$ cat config.mk
export PLATFORM = ihp-sg13g2
export DESIGN_NAME = seg_scan_ctrl
export DESIGN_NICKNAME = d
export VERILOG_FILES = /design/src/rtl/seg_scan_ctrl.sv
export SDC_FILE = /design/constraint.sdc
export NUM_CORES = 1
export LEC_CHECK = 0
export BUFFER_PORTS_ARGS = -buffer_cell sg13g2_buf_2
export CORE_ASPECT_RATIO = 0.5
export CORE_MARGIN = 20
export CORE_UTILIZATION = 50
export CTS_CLUSTER_SIZE = 6
export DETAILED_ROUTE_END_ITERATION = 7
export GPL_ROUTABILITY_DRIVEN = 0
export PLACE_DENSITY = 0.8
export SYNTH_ARGS = -nofsm -noshare
export SYNTH_HDL_FRONTEND = slang
export SYNTH_SLANG_ARGS = --single-unit
$ cat constraint.sdc
create_clock -name clk -period 3.7 [get_ports clk]
set_input_delay 0.925 -clock clk [delete_from_list [all_inputs] [get_ports clk]]
set_output_delay 0.925 -clock clk [all_outputs]
set_load 0.01 [all_outputs]
$ cat src/rtl/seg_scan_ctrl.sv
// Four-digit multiplexed seven-segment scanner: IDLE / SHOW / BLANK sequencing with registered outputs.
// Optional build macro SEG_SCAN_LEADING_ZERO_BLANK_EN suppresses leading zero digits.
module seg_scan_ctrl #(
  parameter int TICK_DIV     = 100000,
  parameter int BLANK_CYCLES = 8
) (
  input  logic        clk,
  input  logic        rst,
  input  logic        en,
  input  logic [15:0] value,
  input  logic [3:0]  dp,
  output logic [3:0]  an,
  output logic [6:0]  seg,
  output logic        dp_n,
  output logic [1:0]  digit_idx
);

  typedef enum logic [1:0] {IDLE, SHOW, BLANK} state_t;

  localparam logic [16:0] TICK_LAST  = 17'(TICK_DIV - 1);
  localparam logic [7:0]  BLANK_LAST = 8'((BLANK_CYCLES > 0) ? BLANK_CYCLES - 1 : 0);
  localparam bit          HAS_BLANK  = (BLANK_CYCLES > 0);

  state_t      state_q, state_d;
  logic [16:0] presc_q, presc_d;
  logic [7:0]  blank_q, blank_d;
  logic [1:0]  idx_d;
  logic [3:0]  nib_q, nib_d;
  logic        dpb_q, dpb_d;
  logic [3:0]  an_d;
  logic [6:0]  seg_d;
  logic        dpn_d;
  logic        load;
  logic        lz;

  function automatic logic [6:0] hex_to_seg(input logic [3:0] nib);
    logic [6:0] s;
    case (nib)
      4'h0: s = 7'b1000000;
      4'h1: s = 7'b1111001;
      4'h2: s = 7'b0100100;
      4'h3: s = 7'b0110000;
      4'h4: s = 7'b0011001;
      4'h5: s = 7'b0010010;
      4'h6: s = 7'b0000010;
      4'h7: s = 7'b1111000;
      4'h8: s = 7'b0000000;
      4'h9: s = 7'b0010000;
      4'hA: s = 7'b0001000;
      4'hB: s = 7'b0000011;
      4'hC: s = 7'b1000110;
      4'hD: s = 7'b0100001;
      4'hE: s = 7'b0000110;
      default: s = 7'b0001110;
    endcase
    return s;
  endfunction

  always_comb begin
    state_d = state_q;
    presc_d = presc_q;
    blank_d = blank_q;
    idx_d   = digit_idx;
    load    = 1'b0;
    case (state_q)
      IDLE: begin
        if (en) begin
          state_d = SHOW;
          presc_d = '0;
          load    = 1'b1;
        end
      end
      SHOW: begin
        if (!en) begin
          state_d = IDLE;
          presc_d = '0;
          blank_d = '0;
        end else if (presc_q == TICK_LAST) begin
          presc_d = '0;
          if (HAS_BLANK) begin
            state_d = BLANK;
            blank_d = '0;
          end else begin
            // Back-to-back slots: re-enter SHOW directly on the next digit.
            idx_d = digit_idx + 2'd1;
            load  = 1'b1;
          end
        end else begin
          presc_d = presc_q + 17'd1;
        end
      end
      BLANK: begin
        if (!en) begin
          state_d = IDLE;
          presc_d = '0;
          blank_d = '0;
        end else if (blank_q == BLANK_LAST) begin
          blank_d = '0;
          idx_d   = digit_idx + 2'd1;
          state_d = SHOW;
          load    = 1'b1;
        end else begin
          blank_d = blank_q + 8'd1;
        end
      end
      default: state_d = IDLE;
    endcase

    nib_d = load ? value[{idx_d, 2'b00} +: 4] : nib_q;
    dpb_d = load ? dp[idx_d] : dpb_q;

`ifdef SEG_SCAN_LEADING_ZERO_BLANK_EN
    lz = (idx_d != 2'd0) && ((value >> {idx_d, 2'b00}) == 16'h0000);
`else
    lz = 1'b0;
`endif

    // Outputs are computed for the next state so they change on the same edge as the state.
    an_d  = 4'b1111;
    seg_d = 7'b1111111;
    dpn_d = 1'b1;
    if (state_d == SHOW) begin
      if (load) begin
        an_d  = ~(4'b0001 << idx_d);
        seg_d = lz ? 7'b1111111 : hex_to_seg(nib_d);
        dpn_d = ~dpb_d;
      end else begin
        an_d  = an;
        seg_d = seg;
        dpn_d = dp_n;
      end
    end
  end

  always_ff @(posedge clk or posedge rst) begin
    if (rst) begin
      state_q   <= IDLE;
      presc_q   <= '0;
      blank_q   <= '0;
      digit_idx <= '0;
      nib_q     <= '0;
      dpb_q     <= 1'b0;
      an        <= 4'b1111;
      seg       <= 7'b1111111;
      dp_n      <= 1'b1;
    end else begin
      state_q   <= state_d;
      presc_q   <= presc_d;
      blank_q   <= blank_d;
      digit_idx <= idx_d;
      nib_q     <= nib_d;
      dpb_q     <= dpb_d;
      an        <= an_d;
      seg       <= seg_d;
      dp_n      <= dpn_d;
    end
  end

endmodule
### Word level (Yosys, flattened, before mapping)

Memories as Yosys holds them, arrays and structs flattened.
Cells that the tools add are included.
W data, S select, Z words.

| storage, ports and cells | value |
|---|---|
| bits of input ports | 23 |
| bits in registers | 46 |
| ROM bits | 112 |
| logic and storage cells | 65 |
| memories | 1 |

Memory list:

| name | depth | bits a word | rd ports | clocked after memory_dff | write ports | RTL line | source |
|---|---|---|---|---|---|---|---|
| (name not given) | 16 | 7 | 1 | 0 | 0 | 38 | `case (nib)` |

| operators by class | value |
|---|---|
| equality and inequality tests | 9 |
| muxes and demuxes | 33 |
| bitwise logic cells | 2 |
| shifts and indexed selects | 2 |
| add/sub/neg operators | 3 |
| $lt $le $gt $ge | 1 |
| reduce and logical (&&, ||, !) cells | 5 |

Operators by type and width:

| cell | count |
|---|---|
| $mux W17 | 4 |
| $pmux W17 S3 | 1 |
| $mux W8 | 4 |
| $add A17 B1 Y17 const B | 1 |
| $eq A17 B17 Y1 const B | 1 |
| $mux W2 | 8 |
| $pmux W8 S2 | 1 |
| $shiftx A16 B5 Y4 | 1 |
| $mux W7 | 2 |
| $mux W4 | 3 |
| $add A8 B1 Y8 const B | 1 |
| $eq A8 B3 Y1 const B | 1 |
| $mux W1 | 7 |
| $ne A2 B2 Y1 const B | 3 |
| $pmux W2 S3 | 1 |
| $eq A2 B1 Y1 const B | 2 |
| $not A4 Y4 | 1 |
| $shl A1 B2 Y4 const A | 1 |
| $lt A2 B3 Y1 const B | 1 |
| $ne A3 B3 Y1 const B | 1 |
| $reduce_and A3 Y1 | 1 |
| $reduce_bool A3 Y1 | 1 |
| $add A2 B1 Y2 const B | 1 |
| $bmux W1 S2 | 1 |
| 6 further kinds | 6 |

### Depth between registers and ports, before layout

Gate-level depths: netlist of run 1.

| depth | value |
|---|---|
| word-level depth | 10 |
| gate-level depth with buffers | 11 |
| mapped depth without buffers | 9 |

### Worst setup path before layout of run 1

Ideal clock, no wire load.

| timing path | value |
|---|---|
| kind | input port to flip-flop |
| start point | in en |
| end point | reg seg[3] |
| required time | 3.577 ns |
| setup slack | 1.261 ns |
| cell stages on the path | 11 |
| library setup time | 0.123 ns |
| data arrival time | 2.316 ns |
| cell sequence | nand3b_1 > buf_2 > nor4_2 > mux2_2 > a221oi_1 > a21o_1 > buf_4 > inv_2 > or3_1 > a21oi_1 > o21ai_1 |

| on the way | value |
|---|---|
| longest elaborated chain between the ends | 7 |
| elaborated cells on any way between the ends | 16 |
| those cells by class | eq/ne: 2; shift: 1; mux: 12; memory: 1 |

Ends and longest elaborated chain:

| item | RTL line | source |
|---|---|---|
| from (decl) | 9 | `input logic en,` |
| $mux W2 | 93 | `if (!en) begin` |
| $mux W2 | 65 | `case (state_q)` |
| $shiftx A16 B5 Y4 | 109 | `nib_d = load ? value[{idx_d, 2'b00} +: 4] : nib_q;` |
| $mux W4 * | 109 |  |
| net nib_d[2] | 28 | `logic [3:0] nib_q, nib_d;` |
| $mem_v2 Z16 W7 * | - |  |
| $mux W7 * | 123 | `if (load) begin` |
| $mux W7 * | 122 | `if (state_d == SHOW) begin` |
| to (signal assigned) | 154 | `seg <= seg_d;` |
| to (decl) | 13 | `output logic [6:0] seg,` |

The timed path passes the listed nets; every way through them passes the cells marked *. The select of a mux whose other input is x is not followed.
A chain may end at the register's enable or synchronous reset.

### Final worst setup path of run 1

| timing path | value |
|---|---|
| start point | in en |
| end point | reg seg[1] |

| on the way | value |
|---|---|
| longest elaborated chain between the ends | 7 |
| elaborated cells on any way between the ends | 16 |
| those cells by class | eq/ne: 2; shift: 1; mux: 12; memory: 1 |

Ends and longest elaborated chain:

| item | RTL line |
|---|---|
| $mux W2 | 93 |
| $mux W2 | 65 |
| $shiftx A16 B5 Y4 | 109 |
| $mux W4 | 109 |
| $mem_v2 Z16 W7 | - |
| $mux W7 | 123 |
| $mux W7 | 122 |

Parallel ways exist; a longest one is shown, timed or not. The select of a mux whose other input is x is not followed.

==> impl_metrics.ini, run 1 <==
[global_routing]
grt_pass1_wl_mm = 14.6
via_count_of_the_first_global_routing_pass = 2469
grt_antenna_before_repair = 0
grt_use_total_pct = 6.32
grt_overflow = 0
grt_start_max_net_pins = 9

[floorplan]
initial_core_utilization_pct = 54.2
n_tap_cell = 0
floorplan.io_pins = 37
die_w_um = 179
core_area_um2 = 8880
die_y_um = 109
num_rows = 17
die-area_um2 = 19500

[critical_path]
r2r.worst_path.cells = 9
cp_common_cell = sg13g2_o21ai_1
worst-endpoint-arrival_ns = 2.68
worstReg2RegStart = blank_q[0]
setup.reg_to_reg.worst_slack_ns = 1.50
worstPathRequired_ns = 3.80
cp.buffers_inverters = 2
startpoint_type = primary input
critPathSlowestCell = sg13g2_nor4_2
worst_path_cell_chain = buf_2 -> nand3b_1 -> nor4_2 -> mux2_2 -> a221oi_1 -> a21oi_2 -> buf_1 -> mux2_1 -> o21ai_1 -> o21ai_1
timing.critical_path.to_type = register
timing.critical_path.fanout_max = 8
path_class = in -> reg
regToRegEndpoint = seg[1]
critical-path-top-delay-family = compound AO/OA/AOI/OAI gates
max_stage_delay_ns = 0.32

[cts]
cts-hold-fix-buffers = 0
clkTransAtPathRegs_ns = 0.04
post_cts.resized_instances = 0
cts_tree = built
cts_root_buf = sg13g2_buf_4
ctsLongestPathBuffers = 2
clock-sinks = 45
cts_post_setup_buffers_inserted = 0
cts.htree.levels = 3
clock_latency_on_the_worst_skew_pair_ns = 0.23
cts_buffers = 9

[detailed_routing]
dr.first_iter.drc_count = 156
drt_drc_violations_left = 0
ant_nets = 0
routed_wl_mm = 8.80
drt_pre_antenna_iters = 4
drt-vias-per-instance = 6.42
num_vias = 2460
wl_per_cell_um = 23.0

[yosys]
synthesis.area_per_instance_um2 = 14.9
synth_compound_gate_area_share_pct = 19.1
netlist-cell-type-count = 36
synth_comb_area_leader = simple AND/OR/NAND/NOR gates
ys_seq_area_share_pct = 45.8
synthXorXnorAreaFrac_pct = 2.41
syn_area_um2 = 4810
synth_flop_cell = sg13g2_dfrbpq_1
synthSimpleGateAreaFrac_pct = 24.5
synth.area.mux_share_pct = 1.58
synth-seq-cells = 45
yosysWarningCount = 1
synth_fp_nets = 346
synthCells = 323

[pwr]
power.clock.fraction_pct = 18.9
switching_power_w = 0.000208
comb_power_share_pct = 13.9
cellPowerDensity_nw_per_um2 = 199
p_int_w = 0.000843
power.ir.vdd_worst_mv = 2.37
total_leakage_power_nw = 251
p_total_w = 0.00105
power.sequential.fraction_pct = 67.2
switching_share_pct = 19.7

[layout]
diodes = 0
area_growth_syn_to_layout_pct = 9.95
fill_cells = 471
layout.nets = 405
final_core_utilization_pct = 59.6
fin_area_um2 = 5290
drive_gt1_share_pct = 14.6

[sta]
tightest_slew_ns = 0.352
timing_hold_violations_final = 0
drv_fanout = 0
timing.slew.headroom_pct = 86.0
setup_viol_count_final = 0
period_minus_slack_ns = 2.58
rsz_0062_raised_after_global_routing = no
timing.clock.skew_ns = 0.00867
final-max-slew-violation-count = 0
fmax_mhz = 387
sum_of_negative_setup_slack_ns = 0
fin_crit_sh_pct = 69.8

[placed_design]
number_of_input_and_output_port_buffers_inserted = 36
dp_hpwl_mm = 6.91
place_area_um2 = 5140

[worst_hold_path]
cell_count_of_the_worst_hold_path = 2
hold_path_startpoint = seg[3]
hold_path.class = reg -> reg
timing.hold.worst_endpoint = seg[3]

[outcome]
status = finished, final reports clean

[flow_run]
cap_viol_max_count = 0
==> worst register-to-register path: cells and delay by family (launching register included) <==
| family | cells | stage delay, ns |
|---|---|---|
| buffers and inverters | 1 | 0.18 |
| multiplexers | 2 | 0.46 |
| AND/OR/NAND/NOR | 2 | 0.61 |
| AO/OA/AOI/OAI | 4 | 0.60 |
| flip-flops | 1 | 0.23 |
==> flip-flops by register name, indices dropped and copies added (netlist names) <==
register and flops:
state_q 2, digit_idx 2, presc_q 17, dp_n 1, blank_q 8, an 4
nib_q 4, seg 7
==> cell usage after synthesis (4+ instances only) <==
cell | instances | share of area, %
sg13g2_nor2b_1 | 4 | 0.75
sg13g2_nand2b_1 | 11 | 2.1
sg13g2_a21o_1 | 6 | 1.6
sg13g2_nand2_1 | 44 | 6.6
sg13g2_buf_4 | 4 | 1.2
sg13g2_nor2_1 | 21 | 3.2
sg13g2_nand4_1 | 7 | 1.6
sg13g2_dfrbpq_1 | 45 | 46
sg13g2_nand3_1 | 15 | 2.8
sg13g2_xnor2_1 | 5 | 1.5
sg13g2_inv_1 | 25 | 2.8
sg13g2_nor3_1 | 5 | 0.94
sg13g2_a221oi_1 | 5 | 1.5
sg13g2_a21oi_1 | 26 | 4.9
sg13g2_and2_1 | 10 | 1.9
sg13g2_o21ai_1 | 52 | 9.8
==> cells by family (layout without fill, tap and decap cells) <==
family | count (synthesis) | count (layout)
xor+xnor | 8 | 8
mux | 4 | 4
simple gates | 133 | 133
buf+inv | 39 | 99
compound gates | 94 | 94
flops | 45 | 45
==> power by group through the flow <==
| stage | Sequential, W | Combinational [W] | Clock (W) |
|---|---|---|---|
| 2_1_floorplan | 0.000711 | 0.000108 | 0 |
| 3_3_place_gp | 0.000713 | 0.000138 | 0 |
| 3_5_place_dp | 0.000715 | 0.000145 | 0 |
| 4_1_cts | 0.000706 | 0.000146 | 0.000205 |
| 5_1_grt | 0.000708 | 0.000162 | 0.000220 |
| 6_report | 0.000706 | 0.000146 | 0.000199 |
==> through the flow <==
step / setup WS, ns / hold WS [ns] / std cells
6_report: 1.12 / 0.290 / 383
5_1_grt: 1.02 / 0.310 / 383
3_3_place_gp: 1.02 / 0.273 / 371
4_1_cts: 1.16 / 0.292 / 383
2_1_floorplan: 1.26 / 0.262 / 323
3_5_place_dp: 0.924 / 0.280 / 371
==> cell type report <==
class,instances,area [um^2],share of cell area [%]
multi-input combinational,239,2290,43.2
clock inverter,3,16.3,0.309
clock buffer,9,131,2.47
timing repair buffer,60,501,9.47
inverter,27,151,2.85
sequential,45,2200,41.7
==> worst max path at each step <==
stage / from / endpoint / slack, ns / depth (start not counted)
2_1_floorplan: en / seg[3] / 1.26 / 11
3_3_place_gp: en / seg[3] / 1.02 / 11
3_5_place_dp: en / seg[1] / 0.92 / 10
4_1_cts: en / seg[1] / 1.16 / 10
5_1_grt: en / seg[0] / 1.02 / 12
6_report: en / seg[1] / 1.12 / 10
==> routing by layer <==
layer | part of all wire, % | vias up | track usage, % | wire (um)
Metal5 | 0 | - | 0 | 0
Metal2 | 55 | 1121 | 16.5 | 4810
Metal4 | 3.4 | 0 | 0.0915 | 298
Metal1 | - | 1262 | - | -
Metal3 | 42 | 77 | 9.46 | 3690
==> layout by cell type, fill, tap and decap left out, types with 3 or more instances in the layout <==
cell	count
sg13g2_buf_4	9
sg13g2_nand2b_1	11
sg13g2_a22oi_1	3
sg13g2_nand4_1	7
sg13g2_and2_1	10
sg13g2_o21ai_1	52
sg13g2_dfrbpq_1	45
sg13g2_a21oi_1	26
sg13g2_nand2_1	44
sg13g2_xor2_1	3
sg13g2_nor2b_1	4
sg13g2_nand3_1	15
sg13g2_nor3_1	5
sg13g2_a21o_1	6
sg13g2_buf_1	24
sg13g2_xnor2_1	5
sg13g2_a221oi_1	5
sg13g2_buf_2	36
sg13g2_nor2_1	21
sg13g2_inv_1	28
No activity file was read; power rests on OpenSTA's default activity.
==> inputs of run 2 (changes only) <==
- clock period: 3.7 -> 2.6 ns (I/O delays scaled with it)
==> run 2 against run 1 <==
Net effect: routed wire length is 0.90% higher; power grew 43%; sequential cell count stayed put; combinational power up 44%.
==> impl_metrics.ini, run 2 (same netlist as run 1, synthesis figures left out) <==
[layout]
drive_gt1_share_pct = 14.5
register_area_um2 = 2200
multiInputGateArea_um2 = 2290
final_common_cell = sg13g2_o21ai_1
fill_cells = 465
diodes = 0
largest_register_ff_count = 17
final_core_utilization_pct = 59.8
area_growth_syn_to_layout_pct = 10.4
layout.nets = 408
regMostFlops = presc_q
most-common-layout-cells = sg13g2_o21ai_1 (52), sg13g2_dfrbpq_1 (45), sg13g2_nand2_1 (44), sg13g2_buf_2 (36), sg13g2_inv_1 (28)
biggestRegsByFlops = presc_q: 17 flops, blank_q: 8 flops, seg: 7 flops
fin_area_um2 = 5310

[critical_path]
critPathSlowestCell = sg13g2_nor4_2
timing.critical_path.to_type = register
startpoint_type = primary input
cp_common_cell = sg13g2_a221oi_1
worst-endpoint-arrival_ns = 2.37
worst_path_cell_chain = buf_2 -> nand3b_1 -> nor4_2 -> mux2_2 -> a221oi_1 -> a21o_1 -> inv_2 -> buf_1 -> nand2b_1 -> a221oi_1 -> nor3_2
setup.reg_to_reg.worst_slack_ns = 0.43
cp.buffers_inverters = 3
r2r.worst_path.cells = 10
regToRegEndpoint = seg[0]
critical-path-top-delay-family = simple AND/OR/NAND/NOR gates
max_stage_delay_ns = 0.32
timing.critical_path.fanout_max = 8
worstPathRequired_ns = 2.71
path_class = in -> reg
worstReg2RegStart = blank_q[0]

[global_routing]
grt_start_max_net_pins = 9
grt_antenna_before_repair = 0
via_count_of_the_first_global_routing_pass = 2368
grt_overflow = 0
grt_pass1_wl_mm = 14.5
grt_use_total_pct = 6.29

[pwr]
total_leakage_power_nw = 249
cellPowerDensity_nw_per_um2 = 282
p_total_w = 0.00150
power.ir.vdd_worst_mv = 2.95

[cts]
post_cts.resized_instances = 0
cts_post_setup_buffers_inserted = 0
clkTransAtPathRegs_ns = 0.04
cts.htree.levels = 3
cts_buffers = 9
clock-sinks = 45
ctsLongestPathBuffers = 2
cts_tree = built
clock_latency_on_the_worst_skew_pair_ns = 0.23
cts_root_buf = sg13g2_buf_4
cts-hold-fix-buffers = 0

[floorplan]
initial_core_utilization_pct = 54.2
die-area_um2 = 19500
n_tap_cell = 0
floorplan.io_pins = 37
die_y_um = 109
die_w_um = 179
core_area_um2 = 8880
num_rows = 17

[detailed_routing]
routed_wl_mm = 8.88
num_vias = 2493
drt_pre_antenna_iters = 4
ant_nets = 0
wl_per_cell_um = 23.0
drt-vias-per-instance = 6.46
dr.first_iter.drc_count = 177
drt_drc_violations_left = 0

[flow_run]
cap_viol_max_count = 0

[sta]
final-max-slew-violation-count = 0
period_minus_slack_ns = 2.26
rsz_0062_raised_after_global_routing = no
drv_fanout = 0
fin_crit_sh_pct = 87.0
timing_hold_violations_final = 0
setup_viol_count_final = 0
timing.clock.skew_ns = 0.00559
fmax_mhz = 442
sum_of_negative_setup_slack_ns = 0
tightest_slew_ns = 0.394
timing.slew.headroom_pct = 84.3

[worst_hold_path]
cell_count_of_the_worst_hold_path = 2
hold_path.class = reg -> reg
timing.hold.worst_endpoint = seg[5]
hold_path_startpoint = seg[5]

[outcome]
status = finished, final reports clean

[placed_design]
number_of_input_and_output_port_buffers_inserted = 36
dp_hpwl_mm = 6.82
place_area_um2 = 5170
-- run 2: report_power, final --
part,switching (W),internal [W]
clock network,0.000153,0.000131
registers,0.0000162,0.000988
logic,0.000128,0.0000826
-- run 2: metal layers --
layer / global-route usage [%] / wire length (um) / vias to the layer above
Metal2: 16.8 / 4930 / 1139
Metal5: 0 / 0 / -
Metal1: - / - / 1276
Metal4: 0 / 359 / 0
Metal3: 9.15 / 3590 / 78
-- run 2: worst register-to-register path: stages (launching register included) --
cell             delay [ns]
sg13g2_dfrbpq_1        0.24
sg13g2_nand3_1         0.27
sg13g2_nor4_2          0.35
sg13g2_mux2_2          0.28
sg13g2_a221oi_1        0.17
sg13g2_a21o_1          0.25
sg13g2_inv_2           0.10
sg13g2_buf_1           0.12
sg13g2_nand2b_1        0.08
sg13g2_a221oi_1        0.09
sg13g2_nor3_2          0.10
-- run 2: layout make-up --
class / instances / area share (%)
Sequential cell: 45 / 41.5
Timing Repair Buffer: 63 / 9.84
Inverter: 27 / 2.83
Clock inverter: 3 / 0.307
Clock buffer: 9 / 2.46
Multi-Input combinational cell: 239 / 43.1
-- run 2: how the worst max path moves through the flow --
stage	from	to	slack (ns)	depth (start not counted)
3_3_place_gp	en	seg[0]	0.25	11
2_1_floorplan	en	seg[3]	0.44	11
4_1_cts	en	seg[0]	0.37	11
3_5_place_dp	en	seg[0]	0.14	11
5_1_grt	en	seg[0]	0.24	11
6_report	en	seg[0]	0.34	11
-- run 2: metrics by stage --
stage               hold WS, ns  cells  setup WS (ns)
finish                    0.289    386          0.337
global route              0.302    386          0.241
CTS                       0.291    386          0.367
detailed placement        0.278    374          0.143
global placement          0.273    374          0.253
floorplan                 0.262    323          0.436
==> inputs of run 3 (changes only) <==
--- a/config.mk
+++ b/config.mk
@@ -15,2 +15,3 @@
 export PLACE_DENSITY = 0.8
+export REMOVE_ABC_BUFFERS = 1
 export SYNTH_ARGS = -nofsm -noshare
==> constraint.sdc (replaced) <==
create_clock -name clk -period 2.11 [get_ports clk]
set_input_delay 0.5275 -clock clk [delete_from_list [all_inputs] [get_ports clk]]
set_output_delay 0.5275 -clock clk [all_outputs]
set_load 0.05 [all_outputs]
==> run 3 against run 2 <==
Net effect: register-to-register slack worse by 0.27 ns; setup slack lost 0.18 ns; combinational power is 50% higher; critical path depth decreased by 1; count of clock-buffer cells in the layout did not move; non-clock buffer count is 12 higher; core utilization up 1.1 points; critical path type is now reg -> reg.
==> impl_metrics.ini, run 3 (same netlist as run 1, synthesis figures left out) <==
[floorplan]
die-area_um2 = 19500
num_rows = 17
die_y_um = 109
n_tap_cell = 0
die_w_um = 179
initial_core_utilization_pct = 54.2
floorplan.io_pins = 37
core_area_um2 = 8880

[sta]
fin_hold_ws_ns = 0.287
rsz_0062_raised_after_global_routing = no
sum_of_negative_setup_slack_ns = 0
setup_viol_count_final = 0
timing_hold_violations_final = 0
timing.clock.skew_ns = 0.00470
fin_ws_ns = 0.160
timing.slew.headroom_pct = 86.7
fin_crit_sh_pct = 92.4
period_minus_slack_ns = 1.95
fmax_mhz = 513
final-max-slew-violation-count = 0
tightest_slew_ns = 0.334
drv_fanout = 0

[critical_path]
worstPathRequired_ns = 2.22
worst_path_cell_chain = nand3_1 -> nor4_2 -> buf_2 -> mux2_2 -> a221oi_1 -> a21oi_2 -> buf_4 -> o21ai_1 -> a21oi_1 -> o21ai_1
path_class = reg -> reg
cp_common_cell = sg13g2_o21ai_1
critPathSlowestCell = sg13g2_nand3_1
timing.critical_path.to_type = register
r2r.worst_path.cells = 10
timing.critical_path.fanout_max = 7
startpoint_type = register
worstReg2RegStart = blank_q[0]
regToRegEndpoint = seg[5]
setup.reg_to_reg.worst_slack_ns = 0.16
worst-endpoint-arrival_ns = 2.06
max_stage_delay_ns = 0.27

[global_routing]
grt_overflow = 0
grt_start_max_net_pins = 9
grt_pass1_wl_mm = 14.5
via_count_of_the_first_global_routing_pass = 2453
grt_antenna_before_repair = 0
grt_use_total_pct = 6.28

[worst_hold_path]
hold_path.class = reg -> reg
hold_path_startpoint = presc_q[10]
cell_count_of_the_worst_hold_path = 2
timing.hold.worst_endpoint = presc_q[10]

[detailed_routing]
drt-vias-per-instance = 6.22
num_vias = 2476
wl_per_cell_um = 22.4
routed_wl_mm = 8.92
drt_drc_violations_left = 0
dr.first_iter.drc_count = 135
ant_nets = 0
drt_pre_antenna_iters = 4

[cts]
clkTransAtPathRegs_ns = 0.05
cts_root_buf = sg13g2_buf_4
clock-sinks = 45
cts_buffers = 9
clock_latency_on_the_worst_skew_pair_ns = 0.23
ctsLongestPathBuffers = 2
cts_tree = built
cts.htree.levels = 3

[outcome]
status = finished, final reports clean

[pwr]
cellPowerDensity_nw_per_um2 = 351
total_leakage_power_nw = 238
p_total_w = 0.00190
power.ir.vdd_worst_mv = 4.73

[placed_design]
number_of_input_and_output_port_buffers_inserted = 36
dp_hpwl_mm = 6.95
dpl_worst_slack_ns = -0.0806
dp.cells = 385

[layout]
layoutNonFillerInstCount = 398
largest_register_ff_count = 17
diodes = 0
area_growth_syn_to_layout_pct = 12.5
biggestRegsByFlops = presc_q: 17 flops, blank_q: 8 flops, seg: 7 flops
final_common_cell = sg13g2_o21ai_1
drive_gt1_share_pct = 14.8
most-common-layout-cells = sg13g2_o21ai_1 (52), sg13g2_dfrbpq_1 (45), sg13g2_nand2_1 (44), sg13g2_buf_2 (37), sg13g2_buf_1 (37)
regMostFlops = presc_q
layout.nets = 420

[flow_run]
cap_viol_max_count = 0
==> run 3: how the worst max path moves through the flow <==
stage                    start      to  depth (start not counted)
floorplan                   en  seg[0]                          8
global placement            en  seg[1]                         10
detailed placement          en  seg[5]                         10
CTS                 blank_q[0]  seg[5]                          9
global route        blank_q[0]  seg[5]                         10
finish              blank_q[0]  seg[5]                         10
==> run 3: area by class of cell <==
cell class | instances | area (um^2)
clock buffer | 9 | 131
fill | 491 | 3470
clock inverter | 3 | 16.3
timing repair buffer | 75 | 619
sequential | 45 | 2200
multi-input combinational | 239 | 2290
inverter | 27 | 151
==> run 3: metrics by stage <==
stage / area, um^2 / utilization, %
global route: 5410 / 60.9
CTS: 5400 / 60.8
finish: 5410 / 60.9
floorplan: 4640 / -
detailed placement: 5250 / 59.1
global placement: 5250 / 59.1
==> run 3: timing repair <==
item | in CTS | in global routing
hold buffers | 0 | 0
resized for setup | 0 | 1
endpoints found under the setup margin | 0 | 7
setup buffers | 0 | 1
==> run 3: critical path, delay by kind of cell (launching register included) <==
kind            cells  cell delay, ns
compound gates      5            0.68
simple gates        2            0.45
buf+inv             2            0.25
mux                 1            0.21
flops               1            0.23
==> run 3: routing by layer <==
| metal | routed length (um) | track usage [%] | share of wire [%] | vias up |
|---|---|---|---|---|
| Metal1 | - | - | - | 1296 |
| Metal2 | 4680 | 15.5 | 52 | 1110 |
| Metal3 | 3930 | 10.1 | 44 | 68 |
| Metal4 | 280 | 0.0229 | 3.1 | 2 |
| Metal5 | 24 | 0 | 0.27 | - |
==> run 3: power breakdown <==
| part | switching (W) | total (W) | internal, W |
|---|---|---|---|
| combinational | 0.000204 | 0.000314 | 0.000110 |
| clock | 0.000186 | 0.000347 | 0.000161 |
| sequential | 0.0000194 | 0.00124 | 0.00122 |
| total | 0.000409 | 0.00190 | 0.00149 |
